## config.mk

```make
export PLATFORM = ihp-sg13g2
export DESIGN_NAME = reaction_game_ctrl_flat
export DESIGN_NICKNAME = d
export VERILOG_FILES = /design/src/rtl/reaction_game_ctrl_pkg.sv /design/src/rtl/reaction_game_ctrl_if.sv /design/src/rtl/reaction_game_ctrl_lfsr16.sv /design/src/rtl/reaction_game_ctrl.sv /design/src/flat_wrapper.sv
export SDC_FILE = /design/constraint.sdc
export NUM_CORES = 1
export LEC_CHECK = 0
export ABC_AREA = 1
export CORE_UTILIZATION = 57
export DETAILED_ROUTE_END_ITERATION = 6
export DONT_BUFFER_PORTS = 1
export PLACE_DENSITY_LB_ADDON = 0.05
export SETUP_SLACK_MARGIN = 0.2
export SLEW_MARGIN = 15
export SYNTH_ARGS = -nofsm -noshare
export SYNTH_HDL_FRONTEND = slang
export SYNTH_SLANG_ARGS = --single-unit
```

## constraint.sdc

```tcl
create_clock -name clk -period 3 [get_ports clk]
set_input_delay 0.6 -clock clk [delete_from_list [all_inputs] [get_ports clk]]
set_output_delay 0.6 -clock clk [all_outputs]
set_load 0.01 [all_outputs]
```

## src/rtl/reaction_game_ctrl_pkg.sv

```systemverilog
// reaction_pkg: shared definitions for the reaction-time game controller.
//   - state_e        : FSM state codes (IDLE=0 .. DONE=6)
//   - DEF_*          : default parameter values for reaction_game_ctrl
//   - GAP_TICKS      : inter-round pause length in game ticks
//   - LFSR_*         : LFSR reset/zero-seed substitute value and tap mask
//   - lfsr_step()    : one step of the 16-bit Fibonacci LFSR
package reaction_pkg;

  typedef enum logic [2:0] {
    ST_IDLE      = 3'd0,
    ST_ARM       = 3'd1,
    ST_WAIT      = 3'd2,
    ST_GO        = 3'd3,
    ST_ROUND_END = 3'd4,
    ST_GAP       = 3'd5,
    ST_DONE      = 3'd6
  } state_e;

  localparam int          DEF_N_PLAYERS    = 2;
  localparam int          DEF_ROUNDS       = 5;
  localparam int          DEF_TICK_DIV     = 1000000;
  localparam int          DEF_MIN_DELAY    = 100;
  localparam logic [15:0] DEF_DELAY_MASK   = 16'h01FF;
  localparam int          DEF_TIMEOUT      = 300;
  localparam int          DEF_RT_W         = 9;
  localparam int          DEF_TOT_W        = 12;
  localparam int          DEF_FOUL_PENALTY = 300;

  localparam int          GAP_TICKS = 100;

  // Reset value, and the value used when a zero seed is supplied
  // (an all-zero Fibonacci LFSR would lock up).
  localparam logic [15:0] LFSR_RESET = 16'hACE1;
  // Taps 16,15,13,4 -> bits 15,14,12,3.
  localparam logic [15:0] LFSR_TAPS  = 16'hD008;

  function automatic logic [15:0] lfsr_step(input logic [15:0] q);
    return {q[14:0], ^(q & LFSR_TAPS)};
  endfunction

endpackage

```

## src/rtl/reaction_game_ctrl_if.sv

```systemverilog
// reaction_game_ctrl_if: game-side bus of the reaction-time controller.
//   Inputs to the controller : start, abort, seed[15:0], btn[N_PLAYERS]
//   Outputs from controller  : state[2:0], active, round_idx[3:0],
//                              rt[N_PLAYERS*RT_W], foul[N_PLAYERS],
//                              total[N_PLAYERS*TOT_W], round_done, game_done
//   master = button/screen side, slave = controller.
interface reaction_game_ctrl_if #(
  parameter int N_PLAYERS = 2,
  parameter int RT_W      = 9,
  parameter int TOT_W     = 12
);
  logic                        start;
  logic                        abort;
  logic [15:0]                 seed;
  logic [N_PLAYERS-1:0]        btn;
  logic [2:0]                  state;
  logic                        active;
  logic [3:0]                  round_idx;
  logic [N_PLAYERS*RT_W-1:0]   rt;
  logic [N_PLAYERS-1:0]        foul;
  logic [N_PLAYERS*TOT_W-1:0]  total;
  logic                        round_done;
  logic                        game_done;

  modport master (
    output start, abort, seed, btn,
    input  state, active, round_idx, rt, foul, total, round_done, game_done
  );

  modport slave (
    input  start, abort, seed, btn,
    output state, active, round_idx, rt, foul, total, round_done, game_done
  );
endinterface

```

## src/rtl/reaction_game_ctrl_lfsr16.sv

```systemverilog
// lfsr16: 16-bit Fibonacci LFSR (taps 16,15,13,4) used for the random wait.
//   clk, rst : clock, asynchronous active-high reset (to LFSR_RESET)
//   load     : load seed (zero seed replaced by LFSR_RESET); wins over en
//   seed     : value to load
//   en       : advance one step
//   out      : current LFSR state
module lfsr16
  import reaction_pkg::*;
(
  input  logic        clk,
  input  logic        rst,
  input  logic        load,
  input  logic [15:0] seed,
  input  logic        en,
  output logic [15:0] out
);
  logic [15:0] lfsr_reg;

  always_ff @(posedge clk or posedge rst) begin
    if (rst)       lfsr_reg <= LFSR_RESET;
    else if (load) lfsr_reg <= (seed == 16'h0000) ? LFSR_RESET : seed;
    else if (en)   lfsr_reg <= lfsr_step(lfsr_reg);
  end

  assign out = lfsr_reg;
endmodule

```

## src/rtl/reaction_game_ctrl.sv

```systemverilog
// reaction_game_ctrl: multi-player, multi-round reaction-time game FSM.
//   clk, rst : clock, asynchronous active-high reset
//   bus      : reaction_game_ctrl_if slave (start/abort/seed/btn in;
//              state/active/round_idx/rt/foul/total/round_done/game_done out)
// Each round: ARM picks a random wait, WAIT flags false starts, GO times
// each player's first press, ROUND_END adds the round cost (saturating) to
// every player's total, GAP pauses before re-arming. All counters run off a
// single-cycle tick strobe from a prescaler that is realigned in ARM.
module reaction_game_ctrl
  import reaction_pkg::*;
#(
  parameter int          N_PLAYERS    = DEF_N_PLAYERS,
  parameter int          ROUNDS       = DEF_ROUNDS,
  parameter int          TICK_DIV     = DEF_TICK_DIV,
  parameter int          MIN_DELAY    = DEF_MIN_DELAY,
  parameter logic [15:0] DELAY_MASK   = DEF_DELAY_MASK,
  parameter int          TIMEOUT      = DEF_TIMEOUT,
  parameter int          RT_W         = DEF_RT_W,
  parameter int          TOT_W        = DEF_TOT_W,
  parameter int          FOUL_PENALTY = DEF_FOUL_PENALTY
) (
  input  logic                 clk,
  input  logic                 rst,
  reaction_game_ctrl_if.slave  bus
);
  localparam logic [2:0] S_IDLE      = ST_IDLE;
  localparam logic [2:0] S_ARM       = ST_ARM;
  localparam logic [2:0] S_WAIT      = ST_WAIT;
  localparam logic [2:0] S_GO        = ST_GO;
  localparam logic [2:0] S_ROUND_END = ST_ROUND_END;
  localparam logic [2:0] S_GAP       = ST_GAP;
  localparam logic [2:0] S_DONE      = ST_DONE;

  localparam int             PW      = $clog2(TICK_DIV);
  localparam logic [TOT_W-1:0] TOT_MAX = {TOT_W{1'b1}};

  logic [2:0]              state_reg;
  logic [3:0]              round_idx_reg;
  logic [PW-1:0]           presc_reg;
  logic [15:0]             delay_cnt_reg;
  logic [RT_W-1:0]         rt_cnt_reg;
  logic [N_PLAYERS-1:0]    btn_q_reg;
  logic                    start_q_reg;
  logic                    round_done_reg;
  logic                    game_done_reg;

  logic                    tick;
  logic                    start_edge;
  logic                    rt_full;
  logic                    all_in;
  logic [N_PLAYERS-1:0]    press;
  logic [N_PLAYERS-1:0]    foul_vec;
  logic [N_PLAYERS-1:0]    pressed_vec;
  logic [N_PLAYERS*RT_W-1:0]  rt_bus;
  logic [N_PLAYERS*TOT_W-1:0] tot_bus;
  logic [15:0]             lfsr_out;

  assign tick       = (presc_reg == PW'(TICK_DIV - 1));
  assign start_edge = bus.start & ~start_q_reg;
  assign press      = bus.btn & ~btn_q_reg;
  assign rt_full    = (rt_cnt_reg == RT_W'(TIMEOUT));
  // A press arriving this cycle already counts, so GO can close on the
  // cycle after the last outstanding player presses.
  assign all_in     = &(foul_vec | pressed_vec | press);

  lfsr16 u_lfsr (
    .clk  (clk),
    .rst  (rst),
    .load (!bus.abort && start_edge && (state_reg == S_IDLE || state_reg == S_DONE)),
    .seed (bus.seed),
    .en   (state_reg != S_IDLE),
    .out  (lfsr_out)
  );

  always_ff @(posedge clk or posedge rst) begin
    if (rst) begin
      state_reg      <= S_IDLE;
      round_idx_reg  <= '0;
      presc_reg      <= '0;
      delay_cnt_reg  <= '0;
      rt_cnt_reg     <= '0;
      btn_q_reg      <= '0;
      start_q_reg    <= 1'b0;
      round_done_reg <= 1'b0;
      game_done_reg  <= 1'b0;
    end else begin
      btn_q_reg      <= bus.btn;
      start_q_reg    <= bus.start;
      round_done_reg <= 1'b0;
      game_done_reg  <= 1'b0;
      presc_reg      <= (state_reg == S_ARM || tick) ? '0 : presc_reg + 1'b1;

      if (bus.abort) begin
        state_reg <= S_IDLE;
      end else begin
        case (state_reg)
          S_IDLE, S_DONE: begin
            if (start_edge) begin
              round_idx_reg <= '0;
              state_reg     <= S_ARM;
            end
          end
          S_ARM: begin
            delay_cnt_reg <= 16'(MIN_DELAY) + (lfsr_out & DELAY_MASK);
            state_reg     <= S_WAIT;
          end
          S_WAIT: begin
            if (delay_cnt_reg == '0) begin
              rt_cnt_reg <= '0;
              state_reg  <= S_GO;
            end else if (tick) begin
              delay_cnt_reg <= delay_cnt_reg - 1'b1;
            end
          end
          S_GO: begin
            if (tick && !rt_full) rt_cnt_reg <= rt_cnt_reg + 1'b1;
            if (all_in || rt_full) begin
              round_done_reg <= 1'b1;
              state_reg      <= S_ROUND_END;
            end
          end
          S_ROUND_END: begin
            if (round_idx_reg == 4'(ROUNDS - 1)) begin
              game_done_reg <= 1'b1;
              state_reg     <= S_DONE;
            end else begin
              round_idx_reg <= round_idx_reg + 1'b1;
              delay_cnt_reg <= 16'(GAP_TICKS);
              state_reg     <= S_GAP;
            end
          end
          S_GAP: begin
            if (delay_cnt_reg == '0)  state_reg     <= S_ARM;
            else if (tick)            delay_cnt_reg <= delay_cnt_reg - 1'b1;
          end
          default: state_reg <= S_IDLE;
        endcase
      end
    end
  end

  genvar gi;
  generate
    for (gi = 0; gi < N_PLAYERS; gi++) begin : g_player
      logic [RT_W-1:0]  rt_reg;
      logic [TOT_W-1:0] tot_reg;
      logic             foul_reg;
      logic             pressed_reg;
      logic [31:0]      add;
      logic [31:0]      sum;
      logic [TOT_W-1:0] tot_next;

      // Round cost: fixed penalty for a false start, full window when
      // nobody pressed, otherwise the measured reaction time.
      always_comb begin
        if (foul_reg)          add = 32'(FOUL_PENALTY);
        else if (!pressed_reg) add = 32'(TIMEOUT);
        else                   add = 32'(rt_reg);
        sum      = 32'(tot_reg) + add;
        tot_next = (sum > 32'(TOT_MAX)) ? TOT_MAX : sum[TOT_W-1:0];
      end

      always_ff @(posedge clk or posedge rst) begin
        if (rst) begin
          rt_reg      <= '0;
          tot_reg     <= '0;
          foul_reg    <= 1'b0;
          pressed_reg <= 1'b0;
        end else if (!bus.abort) begin
          case (state_reg)
            S_IDLE, S_DONE: if (start_edge) tot_reg <= '0;
            S_ARM: begin
              rt_reg      <= '0;
              foul_reg    <= 1'b0;
              pressed_reg <= 1'b0;
            end
            S_WAIT: if (press[gi]) foul_reg <= 1'b1;
            S_GO: begin
              if (press[gi] && !foul_reg && !pressed_reg) begin
                rt_reg      <= rt_cnt_reg;
                pressed_reg <= 1'b1;
              end
            end
            S_ROUND_END: begin
              tot_reg <= tot_next;
              if (!foul_reg && !pressed_reg) rt_reg <= RT_W'(TIMEOUT);
            end
            default: ;
          endcase
        end
      end

      assign foul_vec[gi]                  = foul_reg;
      assign pressed_vec[gi]               = pressed_reg;
      assign rt_bus[gi*RT_W +: RT_W]       = rt_reg;
      assign tot_bus[gi*TOT_W +: TOT_W]    = tot_reg;
    end
  endgenerate

  assign bus.state      = state_reg;
  assign bus.active     = (state_reg == S_GO);
  assign bus.round_idx  = round_idx_reg;
  assign bus.rt         = rt_bus;
  assign bus.foul       = foul_vec;
  assign bus.total      = tot_bus;
  assign bus.round_done = round_done_reg;
  assign bus.game_done  = game_done_reg;
endmodule
```

## src/flat_wrapper.sv

```systemverilog
// flat-port wrapper written by rule: the top's interface ports become plain ports
module reaction_game_ctrl_flat import reaction_pkg::*;
#(
  parameter int          N_PLAYERS    = DEF_N_PLAYERS,
  parameter int          ROUNDS       = DEF_ROUNDS,
  parameter int          TICK_DIV     = DEF_TICK_DIV,
  parameter int          MIN_DELAY    = DEF_MIN_DELAY,
  parameter logic [15:0] DELAY_MASK   = DEF_DELAY_MASK,
  parameter int          TIMEOUT      = DEF_TIMEOUT,
  parameter int          RT_W         = DEF_RT_W,
  parameter int          TOT_W        = DEF_TOT_W,
  parameter int          FOUL_PENALTY = DEF_FOUL_PENALTY
)
  (clk, rst, bus_start, bus_abort, bus_seed, bus_btn, bus_state, bus_active, bus_round_idx, bus_rt, bus_foul, bus_total, bus_round_done, bus_game_done);
  reaction_game_ctrl_if #(.N_PLAYERS(N_PLAYERS), .RT_W(RT_W), .TOT_W(TOT_W)) bus_i ();
  input  logic clk;
  input  logic rst;
  input wire logic [$bits(bus_i.start)-1:0] bus_start;
  input wire logic [$bits(bus_i.abort)-1:0] bus_abort;
  input wire logic [$bits(bus_i.seed)-1:0] bus_seed;
  input wire logic [$bits(bus_i.btn)-1:0] bus_btn;
  output wire logic [$bits(bus_i.state)-1:0] bus_state;
  output wire logic [$bits(bus_i.active)-1:0] bus_active;
  output wire logic [$bits(bus_i.round_idx)-1:0] bus_round_idx;
  output wire logic [$bits(bus_i.rt)-1:0] bus_rt;
  output wire logic [$bits(bus_i.foul)-1:0] bus_foul;
  output wire logic [$bits(bus_i.total)-1:0] bus_total;
  output wire logic [$bits(bus_i.round_done)-1:0] bus_round_done;
  output wire logic [$bits(bus_i.game_done)-1:0] bus_game_done;
  assign bus_i.start = bus_start;
  assign bus_i.abort = bus_abort;
  assign bus_i.seed = bus_seed;
  assign bus_i.btn = bus_btn;
  assign bus_state = bus_i.state;
  assign bus_active = bus_i.active;
  assign bus_round_idx = bus_i.round_idx;
  assign bus_rt = bus_i.rt;
  assign bus_foul = bus_i.foul;
  assign bus_total = bus_i.total;
  assign bus_round_done = bus_i.round_done;
  assign bus_game_done = bus_i.game_done;
  reaction_game_ctrl #(.N_PLAYERS(N_PLAYERS), .ROUNDS(ROUNDS), .TICK_DIV(TICK_DIV), .MIN_DELAY(MIN_DELAY), .DELAY_MASK(DELAY_MASK), .TIMEOUT(TIMEOUT), .RT_W(RT_W), .TOT_W(TOT_W), .FOUL_PENALTY(FOUL_PENALTY)) u_core (.clk(clk), .rst(rst), .bus(bus_i));
endmodule
```

### Word-level counts from Yosys, hierarchy flattened

Cells that the tools add are included.

* flip-flop bits (word level): 119
* input port bits: 22
* output and inout port bits: 54

* add/sub/neg operators: 7
* order comparisons: 2
* eq/ne operators: 25
* multiplexer cells: 50
* bitwise gates (word level): 7
* reduce and logical (&&, ||, !) cells: 44

Operators with widths (count)
* 2-to-1 mux 16 bit: 6
* 2-to-1 mux 9 bit: 8
* adder 12 x 32 -> 32 bit: 2
* > comparator 32 x 12 -> 1 bit, second input constant: 2
* 2-to-1 mux 32 bit: 2
* one-hot mux 9 bit (3 select lines): 2
* one-hot mux 12 bit (2 select lines): 2
* one-hot mux 16 bit (3 select lines): 1
* 2-to-1 mux 12 bit: 3
* zero test 16 bit: 2
* adder 20 x 1 -> 20 bit, second input constant: 1
* == test 20 bit, second input constant: 1
* 2-to-1 mux 20 bit: 1
* inequality test 2 x 1 -> 1 bit, second input constant: 10
* AND reduction 4 bit: 5
* one-hot mux 3 bit (6 select lines): 1
* one-hot mux 9 bit (2 select lines): 1
* XOR reduction 16 bit: 1
* subtractor 16 x 1 -> 16 bit, second input constant: 1
* 2-to-1 mux 3 bit: 5
* AND reduction 3 bit: 5
* inequality test 3 x 2 -> 1 bit, second input constant: 4
* adder 7 x 9 -> 10 bit, first input constant: 1
* 2-to-1 mux 1 bit: 10
* 26 further kinds: 58

### Longest topological paths before layout

* word-level depth: 8
* mapped depth: 19
* depth with buffers taken out: 18

### Cells and area by module

Synthesis repeated with hierarchy kept, for this count alone.

* cells, all modules: 866
* area total of the unflattened synthesis: 12154.2 um^2

By module, submodules not included
* reaction_game_ctrl: times used 1, cells each 741, area an instance 10432.5 um^2, seq. area each 5045.8 um^2
* lfsr16: times used 1, cells each 125, area an instance 1721.6 um^2, seq. area each 783.8 um^2

### Worst setup path after synthesis

OpenSTA, ideal clock, no wires.

* kind: flip-flop to flip-flop
* start point: reg u_core.delay_cnt_reg[0]
* end point: reg u_core.delay_cnt_reg[0]
* data arrival time: 1.676 ns
* required time: 2.872 ns
* setup slack: 1.196 ns
* cell stages (with the launch flop): 19
* path buffers: 2
* period minus slack after synthesis: 1.804 ns
* cells stage by stage: dfrbpq_1 nor2_2 nand3_1 nor2_2 nand2_2 nor2_2 nand4_1 nor2_2 nand2b_2 nor2_2 nand2b_2 nor2_2 nand2b_2 a21oi_2 nand2b_2 buf_8 buf_16 nand2_1 o21ai_1

* longest elaborated chain between the ends: 4
* elaborated cells on any way between the ends: 7

Ends and longest elaborated chain
* start: declaration: line reaction_game_ctrl.sv:40 `logic [15:0] delay_cnt_reg;`
* start signal: assignment: line reaction_game_ctrl.sv:104 `delay_cnt_reg <= 16'(MIN_DELAY) + (lfsr_out & DELAY_MASK);`
* start signal: assignment: line reaction_game_ctrl.sv:112 `delay_cnt_reg <= delay_cnt_reg - 1'b1;`
* start signal: assignment: line reaction_game_ctrl.sv:128 `delay_cnt_reg <= 16'(GAP_TICKS);`
* subtractor 16 x 1 -> 16 bit: line reaction_game_ctrl.sv:112, reaction_game_ctrl.sv:134
* 2-to-1 mux 16 bit: line reaction_game_ctrl.sv:111, reaction_game_ctrl.sv:134
* 2-to-1 mux 16 bit: line reaction_game_ctrl.sv:133 `if (delay_cnt_reg == '0) state_reg <= S_ARM;`
* one-hot mux 16 bit (3 select lines): line reaction_game_ctrl.sv:96 `case (state_reg)`

Parallel ways exist; a longest one is shown, timed or not. The select of a mux whose other input is x is not followed.
A chain may end at the register's enable or synchronous reset.

### Final worst setup path

* start point: reg u_core.g_player[0].foul_reg
* end point: reg u_core.g_player[0].tot_reg[6]

* longest elaborated chain between the ends: 5

Ends and longest elaborated chain
* start: declaration: line reaction_game_ctrl.sv:147 `logic foul_reg;`
* start signal: assignment: line reaction_game_ctrl.sv:167 `foul_reg <= 1'b0;`
* start signal: assignment: line reaction_game_ctrl.sv:174 `foul_reg <= 1'b0;`
* start signal: assignment: line reaction_game_ctrl.sv:177 `S_WAIT: if (press[gi]) foul_reg <= 1'b1;`
* 2-to-1 mux 32 bit (*): line reaction_game_ctrl.sv:156 `if (foul_reg) add = 32'(FOUL_PENALTY);`
* adder 12 x 32 -> 32 bit (*): line reaction_game_ctrl.sv:159 `sum = 32'(tot_reg) + add;`
* > comparator 32 x 12 -> 1 bit: line reaction_game_ctrl.sv:160 `tot_next = (sum > 32'(TOT_MAX)) ? TOT_MAX : sum[TOT_W-1:0];`
* 2-to-1 mux 12 bit (*): line reaction_game_ctrl.sv:160
* one-hot mux 12 bit (2 select lines) (*): line reaction_game_ctrl.sv:170 `case (state_reg)`
* end signal: assignment: line reaction_game_ctrl.sv:185 `tot_reg <= tot_next;`
* end: declaration: line reaction_game_ctrl.sv:146 `logic [TOT_W-1:0] tot_reg;`

Mark *: on every way between the ends. The rest lies on a longest branch, timed or not.

==> flow_metrics.env <==
export IMPL_status="finished with violations"
export IMPL_violations="max-fanout violations"
export IMPL_pin_count=76
export IMPL_cp_end_kind="flop"
export IMPL_largest_reg_flops=24
export IMPL_required_ps=3250
export IMPL_cts_htree_levels=5
export IMPL_critPathKind="reg -> reg"
export IMPL_rsz0062_at_grt="false"
export IMPL_antenna_found_initial=0
export IMPL_taps=0
export IMPL_layout_setup_ws_ps=691
export IMPL_maxCapViolCount=0
export IMPL_fmax_ghz=0.433
export IMPL_portBuffers=0
export IMPL_yosys_area_top_type="dfrbpq_1"
export IMPL_cpMostUsedCell="nand2_1"
export IMPL_synth_area_leaders="dfrbpq_1 48%, nand2_1 11%, inv_1 5.2%, nor2_1 5.1%, o21ai_1 4.9%"
export IMPL_slew_viol_final=0
export IMPL_ir_drop_uv=6620
export IMPL_via_per_inst=6.11
export IMPL_dieHeight_um=181
export IMPL_total_power_mw=6.61
export IMPL_drc=0
export IMPL_wire_per_inst_um=23.8
export IMPL_root_buffer="buf_8"
export IMPL_placed_area_um2=12200
export IMPL_ys_ff_latch=119
export IMPL_rows=38
export IMPL_clk_insertion_delay_late_ps=370
export IMPL_path_buf_inv=2
export IMPL_core_region_area_um2=20900
export IMPL_tns_ps=0
export IMPL_synthesis_instances=850
export IMPL_max_slew_margin=0.854
export IMPL_metal2Wirelength_mm=12.2
export IMPL_worstPathCellList="inv_1 > nand2_1 > nor3_1 > a21oi_1 > o21ai_1 > nand2_1 > nand2_1 > nand2_1 > nand3_1 > nand3_1 > nand3_1 > nand4_1 > buf_1 > nand2_1 > nand2_1 > nand2_1"
export IMPL_drt_initial_drc_count=280
export IMPL_p_per_area_nw_per_um2=482
export IMPL_wl_metal4_um=351
export IMPL_cts_sinks=119
export IMPL_dp_hpwl_mm=17.0
export IMPL_cts_path_max_buffers=3
export IMPL_ys_warn_count=1
export IMPL_floorplan_initialDensity=0.580
export IMPL_synth_most_common_cell="nand2_1"
export IMPL_post_cts_setup_buffers=0
export IMPL_area_growth_syn_to_layout_pct=13.1
export IMPL_diodes=0
export IMPL_grt_pass1_wl_mm=36.2
export IMPL_worst_clock_skew_ps=8.97
export IMPL_grt_max_degree=17
export IMPL_num_vias=5678
export IMPL_worst_slew_pin_slew_ps=366
export IMPL_nFillCells=1080
export IMPL_fin_crit_ps=2310
export IMPL_grt_usage=0.0935
export IMPL_clkTransAtPathRegs_ps=20
export IMPL_dieArea_um2=32700
export IMPL_overflow=0
export IMPL_drtPass1Iterations=4
export IMPL_ant_nets=0
export IMPL_nets=945
export IMPL_hold_viol=0
export IMPL_finalSetupViolCount=0
export IMPL_fin_crit_sh=0.770
export IMPL_hp_class="in -> reg"
export IMPL_cts_tree="done"
export IMPL_syn_avg_cell_area_um2=14.3
export IMPL_synth_ff_type="dfrbpq_1"
export IMPL_critPathMaxFanout=8
export IMPL_crit_family="simple AND/OR/NAND/NOR gates"
export IMPL_start_kind="flop"
export IMPL_critPathMaxStageDelay_ps=240
export IMPL_drive_gt1_frac=0.0860
export IMPL_routed_wl_mm=22.2
export IMPL_netlist_top_cells_count="177 x nand2_1, 119 x dfrbpq_1, 115 x inv_1"
export IMPL_cp_slowest_cell="nor3_1"
export IMPL_yosysSeqAreaShare=0.481
export IMPL_drv_fanout=1
export IMPL_syn_num_nets=872
export IMPL_gp_congestion=0.551
export IMPL_die_width_um=181
export IMPL_arrival_ps=2560
export IMPL_design_area_um2=13700
export IMPL_synth_top_area_share=0.481
export IMPL_power_leakage_nw=528
export IMPL_wl_metal3_mm=9.57
export IMPL_yosysUniqueCellTypes=34
export IMPL_cts_resized=0
export IMPL_pre_cts_slack_ps=743
export IMPL_postCtsHoldBufs=0
export IMPL_grt_pass1_vias=5665
export IMPL_netlist_area_um2=12100
export IMPL_numCtsBuffers=49
-- final timing paths --
| check | from | endpoint | slack, ps | cells past startpoint |
|---|---|---|---|---|
| setup / recovery | u_core.g_player[0].foul_reg$_DFFE_PP0P_ | u_core.g_player[0].tot_reg[6]$_DFFE_PP0P_ | 690 | 16 |
| hold / removal | bus_start | u_core.start_q_reg$_DFF_PP0_ | 270 | 0 |
| setup reg to reg | u_core.g_player[0].foul_reg$_DFFE_PP0P_ | u_core.g_player[0].tot_reg[6]$_DFFE_PP0P_ | 690 | 16 |
| hold reg to reg | u_core.presc_reg[0]$_DFF_PP0_ | u_core.presc_reg[0]$_DFF_PP0_ | 270 | 1 |
| max in group asynchronous | rst | u_core.g_player[1].tot_reg[10]$_DFFE_PP0P_ | 1730 | 5 |
| min in group asynchronous | rst | u_core.delay_cnt_reg[13]$_DFFE_PP0P_ | 440 | 1 |
-- kinds of logic after synthesis --
group,after synthesis,synth area share
compound gates,141,0.112
simple gates,407,0.277
xor+xnor,27,0.0324
flops,119,0.481
buf+inv,145,0.0804
mux,11,0.0165
-- power breakdown --
part | total, mW | switching (mW) | internal, mW
combinational | 1.35 | 0.833 | 0.516
clock | 2.21 | 0.624 | 1.59
sequential | 3.05 | 0.279 | 2.77
total | 6.61 | 1.74 | 4.87
-- placed cells by master (no fill, tap or decap), drive strengths merged --
cell type,n
a21o,7
a21oi,45
a221oi,1
a22oi,23
and2,3
and3,2
buf,99
dfrbpq,119
inv,126
mux2,11
nand2,183
nand2b,16
nand3,25
nand3b,2
nand4,12
nor2,92
nor2b,17
nor3,48
nor4,7
o21ai,65
xnor2,22
xor2,5
-- routing by layer --
metal | global-route usage | vias to the layer above | part of all wire
Metal1 | - | 3006 | -
Metal2 | 0.243 | 2592 | 0.55
Metal3 | 0.142 | 80 | 0.43
Metal4 | 0.000957 | 0 | 0.016
Metal5 | 0 | - | 0
-- final cells by class --
type / instances / area [µm²] / area share
clock buffer: 49 / 1500 / 0.110
inverter: 117 / 646 / 0.0471
timing repair buffer: 50 / 367 / 0.0267
sequential: 119 / 5830 / 0.425
multi-input combinational: 586 / 5310 / 0.387
clock inverter: 9 / 49.0 / 0.00357
-- per-stage QoR --
stage / hold WS, ps / cells / utilization
2_1_floorplan: 246 / 850 / -
3_3_place_gp: 261 / 872 / 0.582
3_5_place_dp: 265 / 872 / 0.582
4_1_cts: 247 / 930 / 0.656
5_1_grt: 232 / 930 / 0.656
6_report: 266 / 930 / 0.656
Power figures use the tool's default switching activity.
